--- src/rtl/ame_sobel_pkg.sv ---
// Shared types and helpers for the AME Sobel tile engine.
package ame_sobel_pkg;

  typedef enum logic {
    SOBEL_ACROSS = 1'b0,
    SOBEL_ALONG  = 1'b1
  } sobel_mode_t;

  typedef enum logic [1:0] {
    IDLE,
    FILL,
    RUN,
    DONE
  } sobel_state_t;

  // Magnitude of a signed gradient, clamped to maxv.
  function automatic int sat_abs(input int g, input int maxv);
    int a;
    a = (g < 0) ? -g : g;
    return (a > maxv) ? maxv : a;
  endfunction

endpackage

--- src/rtl/ame_sobel_array_if.sv ---
// Line-stream and tile-result bundle between the AME line memories and the Sobel engine.
interface ame_sobel_array_if #(
  parameter int BLK_SIZE       = 4,
  parameter int LINE_DATA_BITS = 7,
  parameter int COMP_DATA_BITS = 8
) ();

  logic                                                  comp_init_i;
  logic                                                  comp_mode_i;
  logic                                                  line_valid_i;
  logic [BLK_SIZE+1:0][LINE_DATA_BITS-1:0]               line_data_i;
  logic                                                  comp_busy_o;
  logic                                                  comp_done_o;
  logic [BLK_SIZE-1:0][BLK_SIZE-1:0][COMP_DATA_BITS-1:0] comp_data_o;

  modport master (
    output comp_init_i, comp_mode_i, line_valid_i, line_data_i,
    input  comp_busy_o, comp_done_o, comp_data_o
  );

  modport slave (
    input  comp_init_i, comp_mode_i, line_valid_i, line_data_i,
    output comp_busy_o, comp_done_o, comp_data_o
  );

endinterface

--- src/rtl/ame_sobel_row.sv ---
// One result row: three consecutive lines in, BLK_SIZE saturated gradient magnitudes out.
module ame_sobel_row
  import ame_sobel_pkg::*;
#(
  parameter int BLK_SIZE       = 4,
  parameter int LINE_DATA_BITS = 7,
  parameter int COMP_DATA_BITS = 8
) (
  input  logic [BLK_SIZE+1:0][LINE_DATA_BITS-1:0] l0_i,
  input  logic [BLK_SIZE+1:0][LINE_DATA_BITS-1:0] l1_i,
  input  logic [BLK_SIZE+1:0][LINE_DATA_BITS-1:0] l2_i,
  input  sobel_mode_t                             mode_i,
  output logic [BLK_SIZE-1:0][COMP_DATA_BITS-1:0] res_o
);

  localparam int MAXV = (1 << COMP_DATA_BITS) - 1;

  for (genvar c = 0; c < BLK_SIZE; c++) begin : g_col
    int s0, s2, d0, d1, d2, g;

    always_comb begin
      s0 = int'(l0_i[c]) + 2 * int'(l0_i[c+1]) + int'(l0_i[c+2]);
      s2 = int'(l2_i[c]) + 2 * int'(l2_i[c+1]) + int'(l2_i[c+2]);
      d0 = int'(l0_i[c+2]) - int'(l0_i[c]);
      d1 = int'(l1_i[c+2]) - int'(l1_i[c]);
      d2 = int'(l2_i[c+2]) - int'(l2_i[c]);
      g  = (mode_i == SOBEL_ACROSS) ? (s2 - s0) : (d0 + 2 * d1 + d2);
    end

    assign res_o[c] = COMP_DATA_BITS'(sat_abs(g, MAXV));
  end

endmodule

--- src/rtl/ame_sobel_array.sv ---
// Streaming Sobel tile engine: collects BLK_SIZE+2 lines and writes one result row per line from line 2 on.
module ame_sobel_array
  import ame_sobel_pkg::*;
#(
  parameter int BLK_SIZE       = 4,
  parameter int LINE_DATA_BITS = 7,
  parameter int COMP_DATA_BITS = 8
) (
  input logic               clk_i,
  input logic               rst_n_i,
  ame_sobel_array_if.slave  bus
);

  localparam int CW = $clog2(BLK_SIZE + 3);

  typedef logic [BLK_SIZE+1:0][LINE_DATA_BITS-1:0]               line_t;
  typedef logic [BLK_SIZE-1:0][BLK_SIZE-1:0][COMP_DATA_BITS-1:0] tile_t;

  sobel_state_t                           state_q, state_d;
  logic [CW-1:0]                          cnt_q, cnt_d;
  line_t                                  l0_q, l0_d, l1_q, l1_d;
  sobel_mode_t                            mode_q, mode_d;
  tile_t                                  data_q, data_d;
  logic                                   busy_q, busy_d;
  logic                                   done_q, done_d;
  logic [BLK_SIZE-1:0][COMP_DATA_BITS-1:0] row_res;

  ame_sobel_row #(
    .BLK_SIZE      (BLK_SIZE),
    .LINE_DATA_BITS(LINE_DATA_BITS),
    .COMP_DATA_BITS(COMP_DATA_BITS)
  ) u_row (
    .l0_i  (l0_q),
    .l1_i  (l1_q),
    .l2_i  (bus.line_data_i),
    .mode_i(mode_q),
    .res_o (row_res)
  );

  // Line 0 lands in L1 so the common shift path moves it to L0 when line 1 arrives.
  always_comb begin
    state_d = state_q;
    cnt_d   = cnt_q;
    l0_d    = l0_q;
    l1_d    = l1_q;
    mode_d  = mode_q;
    data_d  = data_q;
    if (bus.comp_init_i) begin
      state_d = FILL;
      cnt_d   = CW'(1);
      mode_d  = sobel_mode_t'(bus.comp_mode_i);
      l0_d    = '0;
      l1_d    = bus.line_data_i;
      data_d  = '0;
    end else begin
      case (state_q)
        FILL: if (bus.line_valid_i) begin
          l0_d    = l1_q;
          l1_d    = bus.line_data_i;
          cnt_d   = cnt_q + CW'(1);
          state_d = RUN;
        end
        RUN: if (bus.line_valid_i) begin
          l0_d  = l1_q;
          l1_d  = bus.line_data_i;
          cnt_d = cnt_q + CW'(1);
          for (int unsigned r = 0; r < BLK_SIZE; r++) begin
            if (cnt_q == CW'(r + 2)) data_d[r] = row_res;
          end
          if (cnt_q == CW'(BLK_SIZE + 1)) state_d = DONE;
        end
        DONE:    state_d = IDLE;
        default: state_d = IDLE;
      endcase
    end
    busy_d = (state_d == FILL) || (state_d == RUN);
    done_d = (state_d == DONE);
  end

  always_ff @(posedge clk_i or negedge rst_n_i) begin
    if (!rst_n_i) begin
      state_q <= IDLE;
      cnt_q   <= '0;
      l0_q    <= '0;
      l1_q    <= '0;
      mode_q  <= SOBEL_ACROSS;
      data_q  <= '0;
      busy_q  <= 1'b0;
      done_q  <= 1'b0;
    end else begin
      state_q <= state_d;
      cnt_q   <= cnt_d;
      l0_q    <= l0_d;
      l1_q    <= l1_d;
      mode_q  <= mode_d;
      data_q  <= data_d;
      busy_q  <= busy_d;
      done_q  <= done_d;
    end
  end

  assign bus.comp_busy_o = busy_q;
  assign bus.comp_done_o = done_q;
  assign bus.comp_data_o = data_q;

endmodule
--- src/flat_wrapper.sv ---
// flat-port wrapper written by rule: the top's interface ports become plain ports
module ame_sobel_array_flat import ame_sobel_pkg::*;
#(
  parameter int BLK_SIZE       = 4,
  parameter int LINE_DATA_BITS = 7,
  parameter int COMP_DATA_BITS = 8
)
  (clk_i, rst_n_i, bus_comp_init_i, bus_comp_mode_i, bus_line_valid_i, bus_line_data_i, bus_comp_busy_o, bus_comp_done_o, bus_comp_data_o);
  ame_sobel_array_if #(.BLK_SIZE(BLK_SIZE), .LINE_DATA_BITS(LINE_DATA_BITS), .COMP_DATA_BITS(COMP_DATA_BITS)) bus_i ();
  input logic clk_i;
  input logic rst_n_i;
  input wire logic [$bits(bus_i.comp_init_i)-1:0] bus_comp_init_i;
  input wire logic [$bits(bus_i.comp_mode_i)-1:0] bus_comp_mode_i;
  input wire logic [$bits(bus_i.line_valid_i)-1:0] bus_line_valid_i;
  input wire logic [$bits(bus_i.line_data_i)-1:0] bus_line_data_i;
  output wire logic [$bits(bus_i.comp_busy_o)-1:0] bus_comp_busy_o;
  output wire logic [$bits(bus_i.comp_done_o)-1:0] bus_comp_done_o;
  output wire logic [$bits(bus_i.comp_data_o)-1:0] bus_comp_data_o;
  assign bus_i.comp_init_i = bus_comp_init_i;
  assign bus_i.comp_mode_i = bus_comp_mode_i;
  assign bus_i.line_valid_i = bus_line_valid_i;
  assign bus_i.line_data_i = bus_line_data_i;
  assign bus_comp_busy_o = bus_i.comp_busy_o;
  assign bus_comp_done_o = bus_i.comp_done_o;
  assign bus_comp_data_o = bus_i.comp_data_o;
  ame_sobel_array #(.BLK_SIZE(BLK_SIZE), .LINE_DATA_BITS(LINE_DATA_BITS), .COMP_DATA_BITS(COMP_DATA_BITS)) u_core (.clk_i(clk_i), .rst_n_i(rst_n_i), .bus(bus_i));
endmodule
--- config.mk ---
export PLATFORM = ihp-sg13g2
export DESIGN_NAME = ame_sobel_array_flat
export DESIGN_NICKNAME = d
export VERILOG_FILES = /design/src/rtl/ame_sobel_pkg.sv /design/src/rtl/ame_sobel_array_if.sv /design/src/rtl/ame_sobel_row.sv /design/src/rtl/ame_sobel_array.sv /design/src/flat_wrapper.sv
export SDC_FILE = /design/constraint.sdc
export NUM_CORES = 1
export LEC_CHECK = 0
export CAP_MARGIN = 5
export CORE_UTILIZATION = 50
export CTS_CLUSTER_DIAMETER = 150
export DETAILED_ROUTE_END_ITERATION = 7
export DONT_BUFFER_PORTS = 1
export PLACE_DENSITY = 0.66
export SETUP_SLACK_MARGIN = 0.1
export SYNTH_ARGS = -nofsm -noshare
export SYNTH_HDL_FRONTEND = slang
export SYNTH_HIERARCHICAL = 1
export SYNTH_SLANG_ARGS = --single-unit
--- constraint.sdc ---
create_clock -name clk_i -period 6.41 [get_ports clk_i]
set_input_delay 1.282 -clock clk_i [delete_from_list [all_inputs] [get_ports clk_i]]
set_output_delay 1.282 -clock clk_i [all_outputs]
set_load 0.005 [all_outputs]
==> results of run 1 <==
==> layer usage <==
layer / part of all wire / vias up
Metal1: - / 10800
Metal2: 0.49 / 10300
Metal3: 0.44 / 1030
Metal4: 0.067 / 4
Metal5: 0.00044 / -
==> power by group <==
| group | switching (mW) | internal, mW | total, mW |
|---|---|---|---|
| sequential | 0.0614 | 1.92 | 1.98 |
| clock | 0.427 | 0.761 | 1.19 |
| combinational | 2.14 | 1.44 | 3.58 |
| total | 2.63 | 4.12 | 6.75 |
==> flip-flops by register name, summed over array words and instances, names as in the netlist <==
| register | flops |
|---|---|
| u_core/bus.comp_busy_o | 1 |
| u_core/bus.comp_data_o | 128 |
| u_core/bus.comp_done_o | 1 |
| u_core/cnt_q | 3 |
| u_core/l0_q | 42 |
| u_core/l1_q | 42 |
| u_core/mode_q | 1 |
| u_core/state_q | 2 |
==> how the worst min path moves through the flow <==
stage / start / to / slack, ps / depth (start not counted)
after CTS: u_core/cnt_q[1] / u_core/cnt_q[1] / 320 / 2
after floorplan: u_core/l0_q[11] / u_core/l0_q[11] / 280 / 2
final: u_core/cnt_q[1] / u_core/cnt_q[1] / 320 / 2
after global placement: u_core/cnt_q[1] / u_core/cnt_q[1] / 310 / 2
after global routing: u_core/cnt_q[1] / u_core/cnt_q[1] / 350 / 2
after detailed placement: u_core/cnt_q[1] / u_core/cnt_q[1] / 310 / 2
==> final cells by class <==
class | count | area [um2] | area share
multi-input combinational | 2609 | 28400 | 0.674
sequential | 220 | 10800 | 0.256
clock buffer | 34 | 1520 | 0.0362
timing repair buffer | 106 | 769 | 0.0183
inverter | 112 | 611 | 0.0145
clock inverter | 1 | 5.44 | 0.000129
==> logic make-up (layout without fill, tap and decap cells) <==
| group | count (synthesis) | after routing | synth area share |
|---|---|---|---|
| AO/OA/AOI/OAI | 713 | 713 | 0.169 |
| XOR/XNOR | 457 | 457 | 0.155 |
| buffers and inverters | 458 | 253 | 0.0863 |
| flip-flops | 220 | 220 | 0.252 |
| multiplexers | 199 | 199 | 0.0844 |
| AND/OR/NAND/NOR | 1240 | 1240 | 0.254 |
==> worst max-delay path, stage by stage <==
cell      delay (ps)
xnor2_1          170
xnor2_1          150
xnor2_1          120
xnor2_1          150
xor2_1           170
xnor2_1          150
o21ai_1           90
a21oi_1          160
a221oi_1         230
o21ai_1          310
nand2b_1         120
a221oi_1         270
o21ai_1          120
a22oi_1          270
buf_1            250
o21ai_1           90
xnor2_1          300
nand2_1          130
nor2b_1          140
mux2_1           140
==> per-stage QoR <==
stage,power (mW),util,instances,cell area [um2]
2_1_floorplan,4.87,-,3287,42800
3_3_place_gp,5.45,0.476,3047,40500
3_5_place_dp,5.54,0.476,3047,40500
4_1_cts,6.73,0.494,3082,42000
5_1_grt,7.17,0.494,3082,42000
6_report,6.75,0.494,3082,42000
==> layout by cell type (no fill, tap or decap), types with 2 or more instances in the layout <==
master / n
nor4_1: 31
nor3_2: 4
nor2b_1: 229
buf_16: 33
inv_1: 112
nand2_1: 242
and4_1: 10
xor2_1: 98
nor3_1: 77
mux2_2: 2
xnor2_1: 359
nor2_1: 236
dfrbpq_1: 220
or2_1: 49
or4_1: 9
and3_1: 14
nor4_2: 3
nand2b_2: 2
and2_1: 65
a21oi_2: 5
nor2_2: 3
a21oi_1: 247
nand2_2: 2
a22oi_1: 51
mux2_1: 197
a21o_1: 75
a221oi_1: 69
nand3b_1: 21
nand4_1: 16
nand2b_1: 101
or3_2: 2
nand3_1: 107
o21ai_1: 265
or3_1: 15
buf_1: 106
==> flow_summary_export.csv, run 1 <==
group,metric,value,unit
layout,nets,3129,
cts,post_cts_resized,0,
layout,antenna_cells,0,
critical_path,startpoint,"bus_line_data_i[24]",
timing,max_slew_margin,0.777,
critical_path,cp.required,6550,ps
grt,grt_pass1_wl,149000,um
timing,hold_violations,0,
pwr,power_density,161,mW/mm2
routing,post_drt_wl_per_cell,32.4,um
place,port_buffers,0,
critical_path,critPathArrivalTime,4820,ps
cts,clock_sinks,220,
yosys,synth_cell_types,42,
grt,grt_start_max_net_pins,221,
yosys,synth_top_area_frac,0.252,
flow_run,maxCapViolCount,0,
timing,fin_setup_tns,0,ps
grt,gr-usage-metal2,0.290,
timing,fin_ws,1730,ps
yosys,yosys.area.top_type,"dfrbpq_1",
hold_path,min_path_type,"flip-flop to flip-flop",
timing,whs,319,ps
place,gp_congestion,0.504,
pwr,power_leakage,2900,nW
routing,wl_metal2,48900,um
floorplan,ios,177,
yosys,synth_seq_cells,220,
cts,clk_latency,270,ps
yosys,synthCells,3287,
routing,num_vias,22100,
routing,drc_errors,0,
floorplan,die_w,328,um
cts,cts_setup_buffers,0,
timing,max_freq,213,MHz
critical_path,critPathCapture,"u_core/bus.comp_data_o[60]",
routing,drt_iter0_markers,1941,
routing,dr_wl_metal4,6720,um
critical_path,start_kind,"input port",
cts,clk_pin_slew,20,ps
critical_path,cp-end-kind,"flip-flop",
routing,viasPerCell,7.18,
routing,firstDrtPassIters,5,
timing,drv_slew,0,
place,place_hpwl,78500,um
grt,grt-busiest-layer,"Metal2",
routing,ant_nets,0,
grt,grt_overflow,0,
floorplan,initial_utilization,0.503,
timing,drv_fanout,0,
critical_path,crit_type,"input port to flip-flop",
cts,cts_tree,"done",
yosys,yosysMostFrequentCell,"xnor2_1",
timing,period_needed,4680,ps
floorplan,tapCellCount,0,
critical_path,ff2ff_setup_slack,2050,ps
routing,wl_metal3,44300,um
critical_path,rr_endpoint,"u_core/bus.comp_data_o[60]",
timing,skew,12.3,ps
timing,worstMarginPinSlew,560,ps
yosys,netlist_top_cells_count,"xnor2_1 (359), o21ai_1 (265), a21oi_1 (247)",
grt,track_usage,0.117,
pwr,peakVddDrop,4.95,mV
timing,rsz0062_at_grt,"no",
floorplan,die-area,0.107,mm2
critical_path,rr_worst_depth,20,
grt,grtUsagemetal4,0.00692,
floorplan,dieHeight,328,um
routing,drt-total-wl,100000,um
grt,grt_antenna_before_repair,0,
yosys,syn_area_per_cell,13.0,um2
yosys,yosysSeqAreaShare,0.252,
yosys,netlist_top_cells_area,"dfrbpq_1 (25%), xnor2_1 (12%), mux2_1 (8.3%)",
layout,drive_above_1_share,0.0198,
grt,first_global_vias,20300,
critical_path,r2r-start,"u_core/l0_q[24]",
layout,fillCellCount,5006,
yosys,synthFlopType,"dfrbpq_1",
timing,setup_viol,0,
yosys,yosys_warnings,5,
layout,syn_to_final_growth,-1.84,%
timing,post-route-period-util,0.731,
cts,clockBufferDepth,3,
floorplan,design.core.area,0.0851,mm2
cts,htreeDepth,2,
cts,clock-root-buffer,"buf_16",
grt,use_metal3,0.183,
yosys,syn_area,0.0428,mm2
cts,cts_hold_buf,0,
cts,numCtsBuffers,33,
status,outcome,"finished, final reports clean",
yosys,syn-num-nets,3334,
place,dp_slack,1440,ps
critical_path,crit_fanout,18,
floorplan,row_count,77,
Note: power is estimated with default switching activity, not from simulation.
==> run 2, diff against run 1 <==
- PLACE_DENSITY: 0.66 -> 0.68
- clock period: 6.41 -> 4.2 ns (I/O delays scaled with it)
==> run 2 against run 1 <==
Against the previous run:
- routed wire length up 2.6%
- first-iteration DRC count shrank 4.7%
- core utilization grew 0.74 points
- largest power group unchanged
- sequential share of layout area shrank 0.38 points
- non-clock buffer count increased by 64
- power grew 58%
- final area increased by 1.5%
- combinational power rose by 63%
- clock power increased by 51%
- sequential power up 53%
- flip-flop and latch count unchanged
- largest cell class unchanged
- count of clock-buffer cells in the layout decreased by 1
==> flow_summary_export.csv, run 2 (synthesis results as in run 1) <==
group,metric,value,unit
layout,register_area,0.0108,mm2
timing,drv_slew,0,
critical_path,rr_endpoint,"u_core/bus.comp_data_o[66]",
layout,layout_commonest_cell,"xnor2_1",
routing,num_vias,22500,
place,dp_slack,-214,ps
pwr,power_leakage,2860,nW
layout,final_cell_mix,"xnor2_1 (359), o21ai_1 (265), a21oi_1 (242)",
cts,cts_tree,"done",
timing,max_slew_margin,0.737,
critical_path,start_kind,"input port",
routing,firstDrtPassIters,5,
hold_path,min_path_type,"flip-flop to flip-flop",
grt,grt_antenna_before_repair,0,
timing,skew,12.4,ps
layout,largest_reg_flops,128,
critical_path,crit_type,"input port to flip-flop",
floorplan,die_w,328,um
critical_path,cp_top_family,"compound AO/OA/AOI/OAI gates",
timing,hold_violations,0,
place,gp_congestion,0.494,
critical_path,ff2ff_setup_slack,450,ps
pwr,power,10.6,mW
hold_path,hp-start,"u_core/cnt_q[1]",
hold_path,hold-path-cell-count,2,
routing,drc_errors,0,
pwr,power_density,250,mW/mm2
cts,clk_pin_slew,20,ps
routing,drt-total-wl,103000,um
layout,antenna_cells,0,
status,outcome,"finished, final reports clean",
timing,max_freq,259,MHz
critical_path,cpMostUsedCell,"o21ai_1",
grt,grt_start_max_net_pins,221,
hold_path,min_to,"u_core/cnt_q[1]",
routing,post_drt_wl_per_cell,32.6,um
timing,setup_viol,0,
layout,nets,3193,
cts,clockBufferDepth,3,
timing,period_needed,3860,ps
routing,viasPerCell,7.16,
timing,worstMarginPinSlew,660,ps
critical_path,cp.required,4340,ps
place,port_buffers,0,
floorplan,initial_utilization,0.503,
place,place_hpwl,80500,um
grt,first_global_vias,20500,
floorplan,tapCellCount,0,
floorplan,row_count,77,
critical_path,crit_fanout,15,
floorplan,design.core.area,0.0851,mm2
routing,ant_nets,0,
timing,post-route-period-util,0.918,
timing,drv_fanout,0,
critical_path,r2r-start,"u_core/l0_q[17]",
critical_path,critPathSlowestCell,"nor3_1",
layout,multi_input_area,0.0284,mm2
cts,htreeDepth,2,
critical_path,path_cells,"xnor2_1 > xor2_1 > nor3_1 > o21ai_1 > a22oi_1 > o21ai_1 > nor2_1 > xnor2_1 > a21o_1 > a22oi_1 > a221oi_1 > o21ai_1 > buf_8 > mux2_1 > a221oi_1 > xnor2_1 > o21ai_1 > nand2_1 > nor2b_1 > mux2_1",
grt,grt_overflow,0,
layout,syn_to_final_growth,-0.373,%
grt,grt_pass1_wl,152000,um
cts,numCtsBuffers,33,
routing,drt_iter0_markers,1849,
pwr,peakVddDrop,12.7,mV
critical_path,cp-end-kind,"flip-flop",
layout,drive_above_1_share,0.0312,
floorplan,die-area,0.107,mm2
flow_run,maxCapViolCount,0,
floorplan,dieHeight,328,um
grt,track_usage,0.120,
critical_path,rr_worst_depth,21,
cts,clock_sinks,220,
cts,clock-root-buffer,"buf_16",
critical_path,critPathArrivalTime,4000,ps
cts,clk_latency,270,ps
timing,rsz0062_at_grt,"yes",
floorplan,ios,177,
layout,fillCellCount,4961,
critical_path,slowest_delay,280,ps
critical_path,cp.buffers_inverters,1,
timing,fin_ws,344,ps
## run 2: changes by cell type in the layout (fill, tap and decap cells not counted), sizes merged
cell | previous run | this run
buf | 140 | 203
## run 2: routing by layer
| metal | vias up | global-route usage | wire [um] |
|---|---|---|---|
| Metal4 | 25 | 0.00676 | 7160 |
| Metal2 | 10500 | 0.290 | 49200 |
| Metal5 | - | 0 | 148 |
| Metal1 | 10900 | - | - |
| Metal3 | 1121 | 0.192 | 46000 |
## run 2: power breakdown
group,internal [mW],switching [mW],total (mW)
logic,2.41,3.42,5.82
clock network,1.15,0.652,1.80
registers,2.93,0.0950,3.03
total,6.48,4.16,10.6
## run 2: repair_timing
| action | 4_1_cts | 5_1_grt |
|---|---|---|
| setup buffers | 3 | 37 |
| pin swaps | 3 | 22 |
| gates resized for setup | 0 | 20 |
| setup endpoints to repair | 10 | 101 |
| hold buffers | 0 | 0 |
## run 2: how the worst max path moves through the flow
stage	startpoint	slack, ps	cells past startpoint	to
floorplan	bus_line_data_i[29]	580	22	u_core/bus.comp_data_o[112]
detailed placement	bus_line_data_i[14]	-210	20	u_core/bus.comp_data_o[53]
global placement	bus_line_data_i[14]	-130	19	u_core/bus.comp_data_o[23]
CTS	bus_line_data_i[14]	120	20	u_core/bus.comp_data_o[117]
finish	bus_line_data_i[23]	340	20	u_core/bus.comp_data_o[73]
global route	bus_line_data_i[14]	60	21	u_core/bus.comp_data_o[80]
## run 2: metrics by stage
stage,utilization,hold WS (ps),std cells,instance area (um2),setup TNS (ps)
floorplan,-,283,3287,42800,0
global placement,0.479,311,3071,40700,-3320
detailed placement,0.479,312,3071,40700,-7390
CTS,0.497,319,3108,42300,0
global route,0.501,338,3145,42700,0
finish,0.501,321,3145,42700,0
## run 2: worst reg2reg max path: stages (launching register included)
cell,delay [ps]
dfrbpq_1,350
buf_1,240
inv_1,130
a21oi_1,170
xor2_1,130
nand4_1,70
nand4_1,270
a21oi_1,230
nor2_1,80
o21ai_1,180
nor2b_1,180
o21ai_1,100
a21oi_1,100
nor2_1,40
nor4_1,370
a21o_1,250
a22oi_1,100
xor2_1,120
buf_2,110
nand2_1,40
nor2b_1,210
mux2_1,150
## run 2: final cells by class
| class | count | share of cell area |
|---|---|---|
| clock inverter | 1 | 0.000255 |
| sequential | 220 | 0.253 |
| inverter | 112 | 0.0143 |
| timing repair buffer | 170 | 0.0311 |
| clock buffer | 33 | 0.0351 |
| multi-input combinational | 2609 | 0.667 |
